===== src/rtl/ch_seq_pkg.sv =====
// Shared types and helpers for the channel segment sequencer.
// Thermometer helper is sized for the largest supported segment count.
package ch_seq_pkg;

    localparam int MAX_SEG         = 16;
    localparam int MIN_SYNC_STAGES = 2;

    typedef enum logic [1:0] {
        IDLE  = 2'd0,
        ARMED = 2'd1,
        DELAY = 2'd2,
        DONE  = 2'd3
    } seq_state_t;

    function automatic logic [MAX_SEG-1:0] thermo(input logic [4:0] n);
        logic [MAX_SEG-1:0] mask_v;
        mask_v = {MAX_SEG{1'b0}};
        for (int i = 0; i < MAX_SEG; i++) begin
            mask_v[i] = (5'(i) < n);
        end
        return mask_v;
    endfunction

endpackage


===== src/rtl/ch_disc_qualifier.sv =====
// Discriminator synchroniser, polarity selection and registered rising-edge detect.
// edge_q is held low while clr is asserted so stale edges never leak into a new run.
module ch_disc_qualifier
    import ch_seq_pkg::*;
#(
    parameter int SYNC_STAGES = 2
) (
    input  logic FCLK,
    input  logic RSTB,
    input  logic disc_raw,
    input  logic polarity,
    input  logic clr,
    output logic edge_q
);

    localparam int STAGES = (SYNC_STAGES < MIN_SYNC_STAGES) ? MIN_SYNC_STAGES : SYNC_STAGES;

    logic [STAGES-1:0] sync_r;
    logic              prev_r;
    logic              edge_r;
    logic              disc_q_s;

    assign disc_q_s = sync_r[STAGES-1] ^ polarity;

    // Synchroniser chain, previous-level tracker and edge register.
    always_ff @(posedge FCLK or negedge RSTB) begin
        if (!RSTB) begin
            sync_r <= {STAGES{1'b0}};
            prev_r <= 1'b0;
            edge_r <= 1'b0;
        end else begin
            sync_r <= {sync_r[STAGES-2:0], disc_raw};
            prev_r <= disc_q_s;
            if (clr) begin
                edge_r <= 1'b0;
            end else begin
                edge_r <= disc_q_s & ~prev_r;
            end
        end
    end

    assign edge_q = edge_r;

endmodule


===== src/rtl/ch_segment_sequencer.sv =====
// Channel trigger sequencer: qualified discriminator edges stop segments after a delay.
// Optional macro CH_EVENT_TIMESTAMP_EN adds LAST_TS, the cycle count from arming to each fire.
module ch_segment_sequencer
    import ch_seq_pkg::*;
#(
    parameter int NUM_SEG     = 5,
    parameter int DELAY_W     = 5,
    parameter int CNT_W       = $clog2(NUM_SEG + 1),
    parameter int SYNC_STAGES = 2,
    parameter int TS_W        = 10
) (
    input  logic               FCLK,
    input  logic               RSTB,
    input  logic               INST_START,
    input  logic               INST_STOP,
    input  logic               INST_READOUT,
    input  logic               DISCRIMINATOR_OUTPUT,
    input  logic               DISCRIMINATOR_POLARITY,
    input  logic [DELAY_W-1:0] TRIG_DELAY,
    input  logic [CNT_W-1:0]   SEG_PER_EVENT,
    output logic [NUM_SEG-1:0] TRIGGER,
    output logic [CNT_W-1:0]   TRIGGER_CNT,
    output logic               STOP_REQUEST,
`ifdef CH_EVENT_TIMESTAMP_EN
    output logic [TS_W-1:0]    LAST_TS,
`endif
    output logic               BUSY
);

    seq_state_t         state_r, state_n;
    logic [DELAY_W-1:0] cnt_r, cnt_n;
    logic [CNT_W-1:0]   segs_r, segs_n;
    logic [NUM_SEG-1:0] trig_r, trig_n;
    logic [CNT_W-1:0]   tcnt_r, tcnt_n;
    logic               stop_r, stop_n;
    logic               busy_r;
    logic               edge_s;
    logic               fire_s;
    logic               arm_s;
    logic [CNT_W-1:0]   remain_s;
    logic [CNT_W-1:0]   k_s;
    logic [CNT_W-1:0]   segs_fire_s;
    logic [NUM_SEG-1:0] trig_fire_s;

    ch_disc_qualifier #(
        .SYNC_STAGES (SYNC_STAGES)
    ) u_qual (
        .FCLK     (FCLK),
        .RSTB     (RSTB),
        .disc_raw (DISCRIMINATOR_OUTPUT),
        .polarity (DISCRIMINATOR_POLARITY),
        .clr      (state_r == IDLE),
        .edge_q   (edge_s)
    );

    // Segments consumed by one event: requested count clamped to what is left, never zero.
    always_comb begin
        remain_s = CNT_W'(NUM_SEG) - segs_r;
        if (SEG_PER_EVENT > remain_s) begin
            k_s = remain_s;
        end else begin
            k_s = SEG_PER_EVENT;
        end
        if (k_s == {CNT_W{1'b0}}) begin
            k_s = CNT_W'(1);
        end else begin
            k_s = k_s;
        end
        segs_fire_s = segs_r + k_s;
        trig_fire_s = NUM_SEG'(thermo(5'(segs_fire_s)));
    end

    // Next-state logic: stop beats fire, fire beats start.
    always_comb begin
        state_n = state_r;
        cnt_n   = cnt_r;
        trig_n  = trig_r;
        stop_n  = stop_r;
        fire_s  = 1'b0;
        arm_s   = 1'b0;
        case (state_r)
            IDLE: begin
                if (INST_START) begin
                    arm_s = 1'b1;
                end else begin
                    state_n = IDLE;
                end
            end
            ARMED: begin
                if (INST_STOP) begin
                    state_n = DONE;
                    trig_n  = {NUM_SEG{1'b1}};
                end else if (edge_s) begin
                    if (TRIG_DELAY == {DELAY_W{1'b0}}) begin
                        fire_s = 1'b1;
                    end else begin
                        state_n = DELAY;
                        cnt_n   = TRIG_DELAY - DELAY_W'(1);
                    end
                end else begin
                    state_n = ARMED;
                end
            end
            DELAY: begin
                if (INST_STOP) begin
                    state_n = DONE;
                    trig_n  = {NUM_SEG{1'b1}};
                    cnt_n   = {DELAY_W{1'b0}};
                end else if (cnt_r == {DELAY_W{1'b0}}) begin
                    fire_s = 1'b1;
                end else begin
                    cnt_n = cnt_r - DELAY_W'(1);
                end
            end
            DONE: begin
                if (INST_START) begin
                    arm_s = 1'b1;
                end else if (INST_READOUT) begin
                    state_n = IDLE;
                    trig_n  = {NUM_SEG{1'b0}};
                    stop_n  = 1'b0;
                end else begin
                    state_n = DONE;
                end
            end
            default: begin
                state_n = IDLE;
            end
        endcase

        if (arm_s) begin
            state_n = ARMED;
            cnt_n   = {DELAY_W{1'b0}};
            segs_n  = {CNT_W{1'b0}};
            trig_n  = {NUM_SEG{1'b0}};
            tcnt_n  = {CNT_W{1'b0}};
            stop_n  = 1'b0;
        end else if (fire_s) begin
            cnt_n   = {DELAY_W{1'b0}};
            segs_n  = segs_fire_s;
            trig_n  = trig_fire_s;
            tcnt_n  = tcnt_r + CNT_W'(1);
            if (segs_fire_s == CNT_W'(NUM_SEG)) begin
                state_n = DONE;
                stop_n  = 1'b1;
            end else begin
                state_n = ARMED;
            end
        end else begin
            segs_n = segs_r;
            tcnt_n = tcnt_r;
        end
    end

    // Sequencer state and registered outputs.
    always_ff @(posedge FCLK or negedge RSTB) begin
        if (!RSTB) begin
            state_r <= IDLE;
            cnt_r   <= {DELAY_W{1'b0}};
            segs_r  <= {CNT_W{1'b0}};
            trig_r  <= {NUM_SEG{1'b0}};
            tcnt_r  <= {CNT_W{1'b0}};
            stop_r  <= 1'b0;
            busy_r  <= 1'b0;
        end else begin
            state_r <= state_n;
            cnt_r   <= cnt_n;
            segs_r  <= segs_n;
            trig_r  <= trig_n;
            tcnt_r  <= tcnt_n;
            stop_r  <= stop_n;
            busy_r  <= (state_n == ARMED) || (state_n == DELAY);
        end
    end

    assign TRIGGER      = trig_r;
    assign TRIGGER_CNT  = tcnt_r;
    assign STOP_REQUEST = stop_r;
    assign BUSY         = busy_r;

`ifdef CH_EVENT_TIMESTAMP_EN
    logic [TS_W-1:0] ts_r;
    logic [TS_W-1:0] last_ts_r;

    // Run timer since arming; the snapshot counts the firing edge itself.
    always_ff @(posedge FCLK or negedge RSTB) begin
        if (!RSTB) begin
            ts_r      <= {TS_W{1'b0}};
            last_ts_r <= {TS_W{1'b0}};
        end else begin
            if (arm_s) begin
                ts_r <= {TS_W{1'b0}};
            end else if ((state_r == ARMED) || (state_r == DELAY)) begin
                ts_r <= ts_r + TS_W'(1);
            end else begin
                ts_r <= ts_r;
            end
            if (fire_s) begin
                last_ts_r <= ts_r + TS_W'(1);
            end else begin
                last_ts_r <= last_ts_r;
            end
        end
    end

    assign LAST_TS = last_ts_r;
`endif

endmodule


===== config.mk =====
export PLATFORM = asap7
export DESIGN_NAME = ch_segment_sequencer
export DESIGN_NICKNAME = d
export VERILOG_FILES = /design/src/rtl/ch_seq_pkg.sv /design/src/rtl/ch_disc_qualifier.sv /design/src/rtl/ch_segment_sequencer.sv
export SDC_FILE = /design/constraint.sdc
export NUM_CORES = 1
export LEC_CHECK = 0
export BUFFER_PORTS_ARGS = -buffer_cell BUFx4_ASAP7_75t_R
export CORE_MARGIN = 2
export CORE_UTILIZATION = 57
export CORNER = BC
export CTS_CLUSTER_SIZE = 20
export DETAILED_ROUTE_END_ITERATION = 10
export MAX_ROUTING_LAYER = M5
export PLACE_DENSITY = 0.8
export SETUP_SLACK_MARGIN = 30.0
export SYNTH_ARGS = -nofsm -noshare
export SYNTH_HDL_FRONTEND = slang
export SYNTH_SLANG_ARGS = --single-unit

===== constraint.sdc =====
# times in ps, capacitances in fF
create_clock -name FCLK -period 260 [get_ports FCLK]
set_clock_uncertainty 15 [all_clocks]
set_input_delay 13 -clock FCLK [delete_from_list [all_inputs] [get_ports FCLK]]
set_output_delay 13 -clock FCLK [all_outputs]
set_load 0.5 [all_outputs]

* Word level (Yosys, flattened, before mapping)
Index checks and enable logic that the tools add are counted.
** Cells by class
- Add/subtract/negate cells :: 5
- Order comparisons :: 6
- Equal/unequal tests :: 13
- Muxes and demuxes :: 46
- Bitwise operators :: 3
- Reduce and logical (&&, ||, !) cells :: 12
** Operator list (number)
- $mux 5 :: 12
- $mux 2 :: 10
- $pmux 5 s2 :: 2
- $mux 3 :: 6
- $ne 4x4->1 const B :: 4
- $mux 1 :: 14
- $logic_not 5->1 :: 2
- $sub 5x1->5 const B :: 2
- $pmux 2 s4 :: 1
- $reduce_bool 4->1 :: 2
- $eq 2x2->1 const B :: 3
- $lt 1x3->1 const A :: 2
- $lt 2x3->1 const A :: 2
- $ne 5x5->1 const B :: 1
- $reduce_and 5->1 :: 1
- $eq 2x1->1 const B :: 2
- $ne 4x1->1 const B :: 1
- $ne 4x3->1 const B :: 1
- $reduce_and 4->1 :: 1
- $reduce_or 2->1 :: 2
- $add 3x1->3 const B :: 1
- $add 3x3->3 :: 1
- $eq 3x3->1 const B :: 1
- $gt 3x3->1 :: 1
- other kinds (10) :: 10
** Word-level totals
- Register bits after elaboration :: 24
- Output and inout port bits :: 10
- Word-level logic and storage cells :: 95

* Depth between registers and ports, before layout
- Depth after elaboration :: 12
- Gate-level depth with buffers :: 10

* Cells and area by module
Synthesis repeated with hierarchy kept, for this count alone.
** Second synthesis, totals
- Cells, all modules :: 171
- Area, all modules :: 23.678 um^2
** By module, submodules not included
- ch_segment_sequencer :: instances 1, cells an instance 161, area each 21.710 um^2
- ch_disc_qualifier :: instances 1, cells an instance 10, area each 1.968 um^2

* Least setup slack after synthesis
Ideal clock, no wire load.
- Path kind :: reg-to-reg
- From :: reg segs_r[2]
- To :: reg trig_r[4], in the netlist TRIGGER[4]
- Arrival time :: 221.7 ps
- Required time :: 229.6 ps
- Setup slack :: 8.0 ps
- Cell stages (with the launch flop) :: 8
- Buffers on the path :: 1
- Clock period less this slack :: 252.0 ps
- Path through :: DFFASRHQNx1 -> BUFx2 -> OR3x1 -> OA211x2 -> NOR2x1 -> FAx1 -> OA211x2 -> OAI22x1
** On the way
- Word-level cells in the longest chain between the ends :: 9
** RTL lines
- start, declared :: RTL line ch_segment_sequencer.sv:32 : logic [CNT_W-1:0] segs_r, segs_n;
- start signal, assigned :: RTL line ch_segment_sequencer.sv:160 : segs_r <= {CNT_W{1'b0}};
- start signal, assigned :: RTL line ch_segment_sequencer.sv:168 : segs_r <= segs_n;
- $sub 3x3->3 :: RTL line ch_segment_sequencer.sv:58 : remain_s = CNT_W'(NUM_SEG) - segs_r;
- $gt 3x3->1 :: RTL line ch_segment_sequencer.sv:59 : if (SEG_PER_EVENT > remain_s) begin
- $mux 3 :: RTL line ch_segment_sequencer.sv:59
- $logic_not 3->1 :: RTL line ch_segment_sequencer.sv:64 : if (k_s == {CNT_W{1'b0}}) begin
- $mux 3 :: RTL line ch_segment_sequencer.sv:64
- $add 3x3->3 (*) :: RTL line ch_segment_sequencer.sv:69 : segs_fire_s = segs_r + k_s;
- $lt 3x3->1 (*) :: RTL line ch_seq_pkg.sv:19 : mask_v[i] = (5'(i) < n);
- $mux 5 (*) :: RTL line ch_segment_sequencer.sv:138 : end else if (fire_s) begin
- $mux 5 (*) :: RTL line ch_segment_sequencer.sv:131 : if (arm_s) begin
- end signal, assigned :: RTL line ch_segment_sequencer.sv:161 : trig_r <= {NUM_SEG{1'b0}};
- end signal, assigned :: RTL line ch_segment_sequencer.sv:169 : trig_r <= trig_n;
- end, declared :: RTL line ch_segment_sequencer.sv:33 : logic [NUM_SEG-1:0] trig_r, trig_n;
Every way passes the cells marked *; elsewhere a longest branch is shown, timed or not.
A chain may end at the register's enable or synchronous reset.

* Final worst setup path
- From :: reg segs_r[2]
- To :: reg trig_r[1], in the netlist TRIGGER[1]
** On the way
- Word-level cells in the longest chain between the ends :: 9
** RTL lines (RTL line)
- $sub 3x3->3 :: ch_segment_sequencer.sv:58
- $gt 3x3->1 :: ch_segment_sequencer.sv:59
- $mux 3 :: ch_segment_sequencer.sv:59
- $logic_not 3->1 :: ch_segment_sequencer.sv:64
- $mux 3 :: ch_segment_sequencer.sv:64
- $add 3x3->3 (*) :: ch_segment_sequencer.sv:69
- $lt 1x3->1 (*) :: ch_seq_pkg.sv:19
- $mux 5 (*) :: ch_segment_sequencer.sv:138
- $mux 5 (*) :: ch_segment_sequencer.sv:131
Marks and branches as above.

==> results.md <==
- Port bufs: 24
- Core area: around 39 um2
- Post-Place Cell Area: between 20 and 30 um2
- Buf/Inv on CP: 0
- First-pass DRT Iterations: 3
- Min-Delay Path Depth: 4
- CP delay by family, top: compound AO/OA/AOI/OAI gates
- Synth Cell Area: 23.1 um2
- Slew margin rel.: between 70% and 80%
- FF-to-FF End: TRIGGER[1]
- CTS Buf Count: 3
- Pwr dens: around 32000 nW/um2
- FILL cells: 203
- Final Setup Violations: 0
- Nature of the critical path endpoint: register
- Outcome: finished, final reports clean
- Sequential share of power: between 20% and 30%
- Clock Latency Late Sink: ~36 ps
- Fraction of layout cells with a size suffix above 1: ~44%
- P_int: 588 uW
- # nets final: between 200 and 300
- Antenna cells: 0
- Drt drc: 0
- Final Hold Fails: 0
- Gate power share: 67.3%
- # rows: 23
- TNS Setup: 0 ps
- Starting density of the core: 59.0%
- Worst path required time: about 270 ps
- DIE WIDTH: 10.4 um
- Register area share after synthesis: 39.3%
- Pin count of the biggest net entering global routing: 25
- Vias/cell: between 6 and 7
- Most frequent cells in the layout: DFFASRHQNx1, TIEHIx1, BUFx4
- Most used cell, CP: OA211x2
- Syn_area_per_cell: around 0.14 um2
- # H-tree levels: 1
- Number of distinct library cells after synthesis: 38
- Synthesis-stage register bit count: 24
- Setup CP Type: register to register
- DRT iter0 DRCs: 70
- Hold_sp: INST_READOUT
- RSZ-0062 raised after global routing: yes
- YS warnings: 1
- NetSw: around 380 uW
- Startpoint types: register
- IO Count: 25
- Worst-path cell chain: OR3x1, OA211x2, NOR2x1, FAx1, XNOR2x2, AO21x1, OA211x2, AOI21x1
- GRT Resource Usage Total: between 6 and 7%
- Clock share of power: under 10%
- Critical path's slowest cell: DFFASRHQNx1
- Vias in the first global route: 1686
- Root buf cell: BUFx2
- Hpwl dp: roughly 350 um
- Reg2Reg Depth: 8
- Clock Pin Slew Worst Setup and Hold Paths: just under 30 ps
- Via count: 1775
- R2R setup slack: 27 ps
- Final wirelength: 458 um
- Syn Inst Count: about 170
- Sw frac: 39.6%
- Largest stage delay on the critical path: between 50 and 60 ps
- Antenna-violating nets left: 0
- HP Class: input pin to register
- Clk sinks: 24
- Max Cap Violations: 0
- Peak supply drop: between 0.01 and 0.015 V
- DIE AREA: 108 um2
- GRT overflow: 0
- Clk buf depth: 2
- Area grow syn2layout: 32.6%
- Worst Path Arrival: 244 ps
- Die height: a little over 10 um
- Tmin final: between 200 and 250 ps
- Largest fanout of any net on the critical path: 4
- Max Clk Rate: 4300 MHz
- Global-route wire length before repair: between 700 and 800 um
- Period utilization: roughly 89%
- Fin area: between 30 and 40 um2
- Leakage: ~17 nW
- WHS Endpoint: TRIGGER[4]
- Wirelength per Cell: approximately 1.6 um
- Worst R2R Start: segs_r[2]
- CTS tree: built
- Worst slew pin tran: between 70 and 80 ps
- Fin util: 78.2%
- Gpl congestion: ~0.59
- Fin. max-slew vios: 0
## through the flow
stage	cells	worst slack (ps)	hold WS (ps)	power (mW)
3_5_place_dp	259	15.9	4.38	0.818
6_report	292	27.3	2.00	0.973
5_1_grt	292	20.4	0.612	1.01
2_1_floorplan	188	12.0	-18.9	0.719
3_3_place_gp	259	19.9	4.41	0.810
4_1_cts	289	25.4	1.92	0.952
## power by group through the flow
stage | registers, mW | logic (mW) | clock network (mW)
detailed placement | 0.255 | 0.563 | 0
floorplan | 0.243 | 0.475 | 0
global placement | 0.255 | 0.555 | 0
CTS | 0.244 | 0.631 | 0.0762
finish | 0.243 | 0.655 | 0.0750
global route | 0.246 | 0.681 | 0.0810
## cell type report
class / count / area (um2) / area share [%]
Inverter: 25 / 1.14 / 3.71
Clock buffer: 4 / 0.394 / 1.28
Sequential cell: 24 / 9.10 / 29.7
Timing Repair Buffer: 60 / 5.42 / 17.7
Multi-Input combinational cell: 109 / 12.2 / 39.9
Tap cell: 46 / 1.34 / 4.37
Tie cell: 24 / 1.05 / 3.42
## sequential cells by signal (all words and copies together) (netlist names)
register and count:
TRIGGER 5, cnt_r 5, TRIGGER_CNT 3, segs_r 3, state_r 2, u_qual.sync_r 2, BUSY 1, STOP_REQUEST 1
u_qual.edge_q 1, u_qual.prev_r 1
## tightest hold or removal path: stages
cell and delay, ps:
BUFx4 15, OA33x2 15, OA21x2 18, OAI22x1 7
## worst max path at each step
stage	from	end	cells past startpoint
finish	segs_r[2]	TRIGGER[1]	8
global placement	segs_r[1]	TRIGGER[1]	8
global route	segs_r[2]	TRIGGER[1]	8
detailed placement	segs_r[1]	TRIGGER[1]	8
floorplan	segs_r[2]	TRIGGER[4]	7
CTS	segs_r[2]	TRIGGER[1]	8
## cells in the mapped netlist
cell type / instances / share of area [%]
AND2x2: 7 / 2.6
AND3x1: 6 / 2.3
AND4x1: 1 / 0.44
AND5x2: 1 / 1.3
AO21x1: 12 / 4.5
AO21x2: 2 / 0.88
AO221x1: 1 / 0.63
AO22x1: 2 / 1.1
AO32x1: 1 / 0.50
AOI21x1: 5 / 2.5
AOI22x1: 2 / 1.3
BUFx2: 2 / 0.63
BUFx4f: 1 / 0.50
BUFx6f: 3 / 1.9
DFFASRHQNx1: 24 / 39
FAx1: 1 / 0.88
INVx1: 23 / 4.3
INVx2: 1 / 0.25
INVx3: 1 / 0.32
NAND2x1: 12 / 4.5
NOR2x1: 6 / 2.3
OA211x2: 6 / 3.0
OA21x2: 8 / 3.5
OA22x2: 3 / 1.9
OA33x2: 1 / 0.63
OAI21x1: 3 / 1.5
OAI22x1: 6 / 3.8
OR2x2: 3 / 1.1
OR2x4: 1 / 0.50
OR3x1: 6 / 2.3
OR4x1: 1 / 0.44
OR4x2: 1 / 0.50
OR5x1: 1 / 0.50
TIEHIx1: 1 / 0.19
XNOR2x1: 1 / 0.76
XNOR2x2: 5 / 3.5
XOR2x1: 1 / 0.76
XOR2x2: 3 / 2.1
## metal layers
layer	routed length [um]	GRT usage [%]
M7	0	-
M6	0	-
M5	18	1.52
M4	54	2.10
M3	226	10.7
M2	158	10.9
## cells by family after synthesis
kind of cell / count (synthesis) / share of synthesized area [%]
AND/OR/NAND/NOR: 46 / 18.8
XOR/XNOR: 10 / 7.06
adder cells (fa/ha/maj): 1 / 0.882
other: 1 / 0.189
flip-flops: 24 / 39.3
AO/OA/AOI/OAI: 52 / 25.8
buffers and inverters: 31 / 7.94
## repair_timing
item                                    in CTS  in global routing
hold buffers                                16                  0
pin swaps                                    5                  7
endpoints found under the setup margin       7                 10
hold endpoints to repair                    37                  0
gates resized for setup                      0                  3
setup buffers                               10                  3
Power figures use the tool's default switching activity.
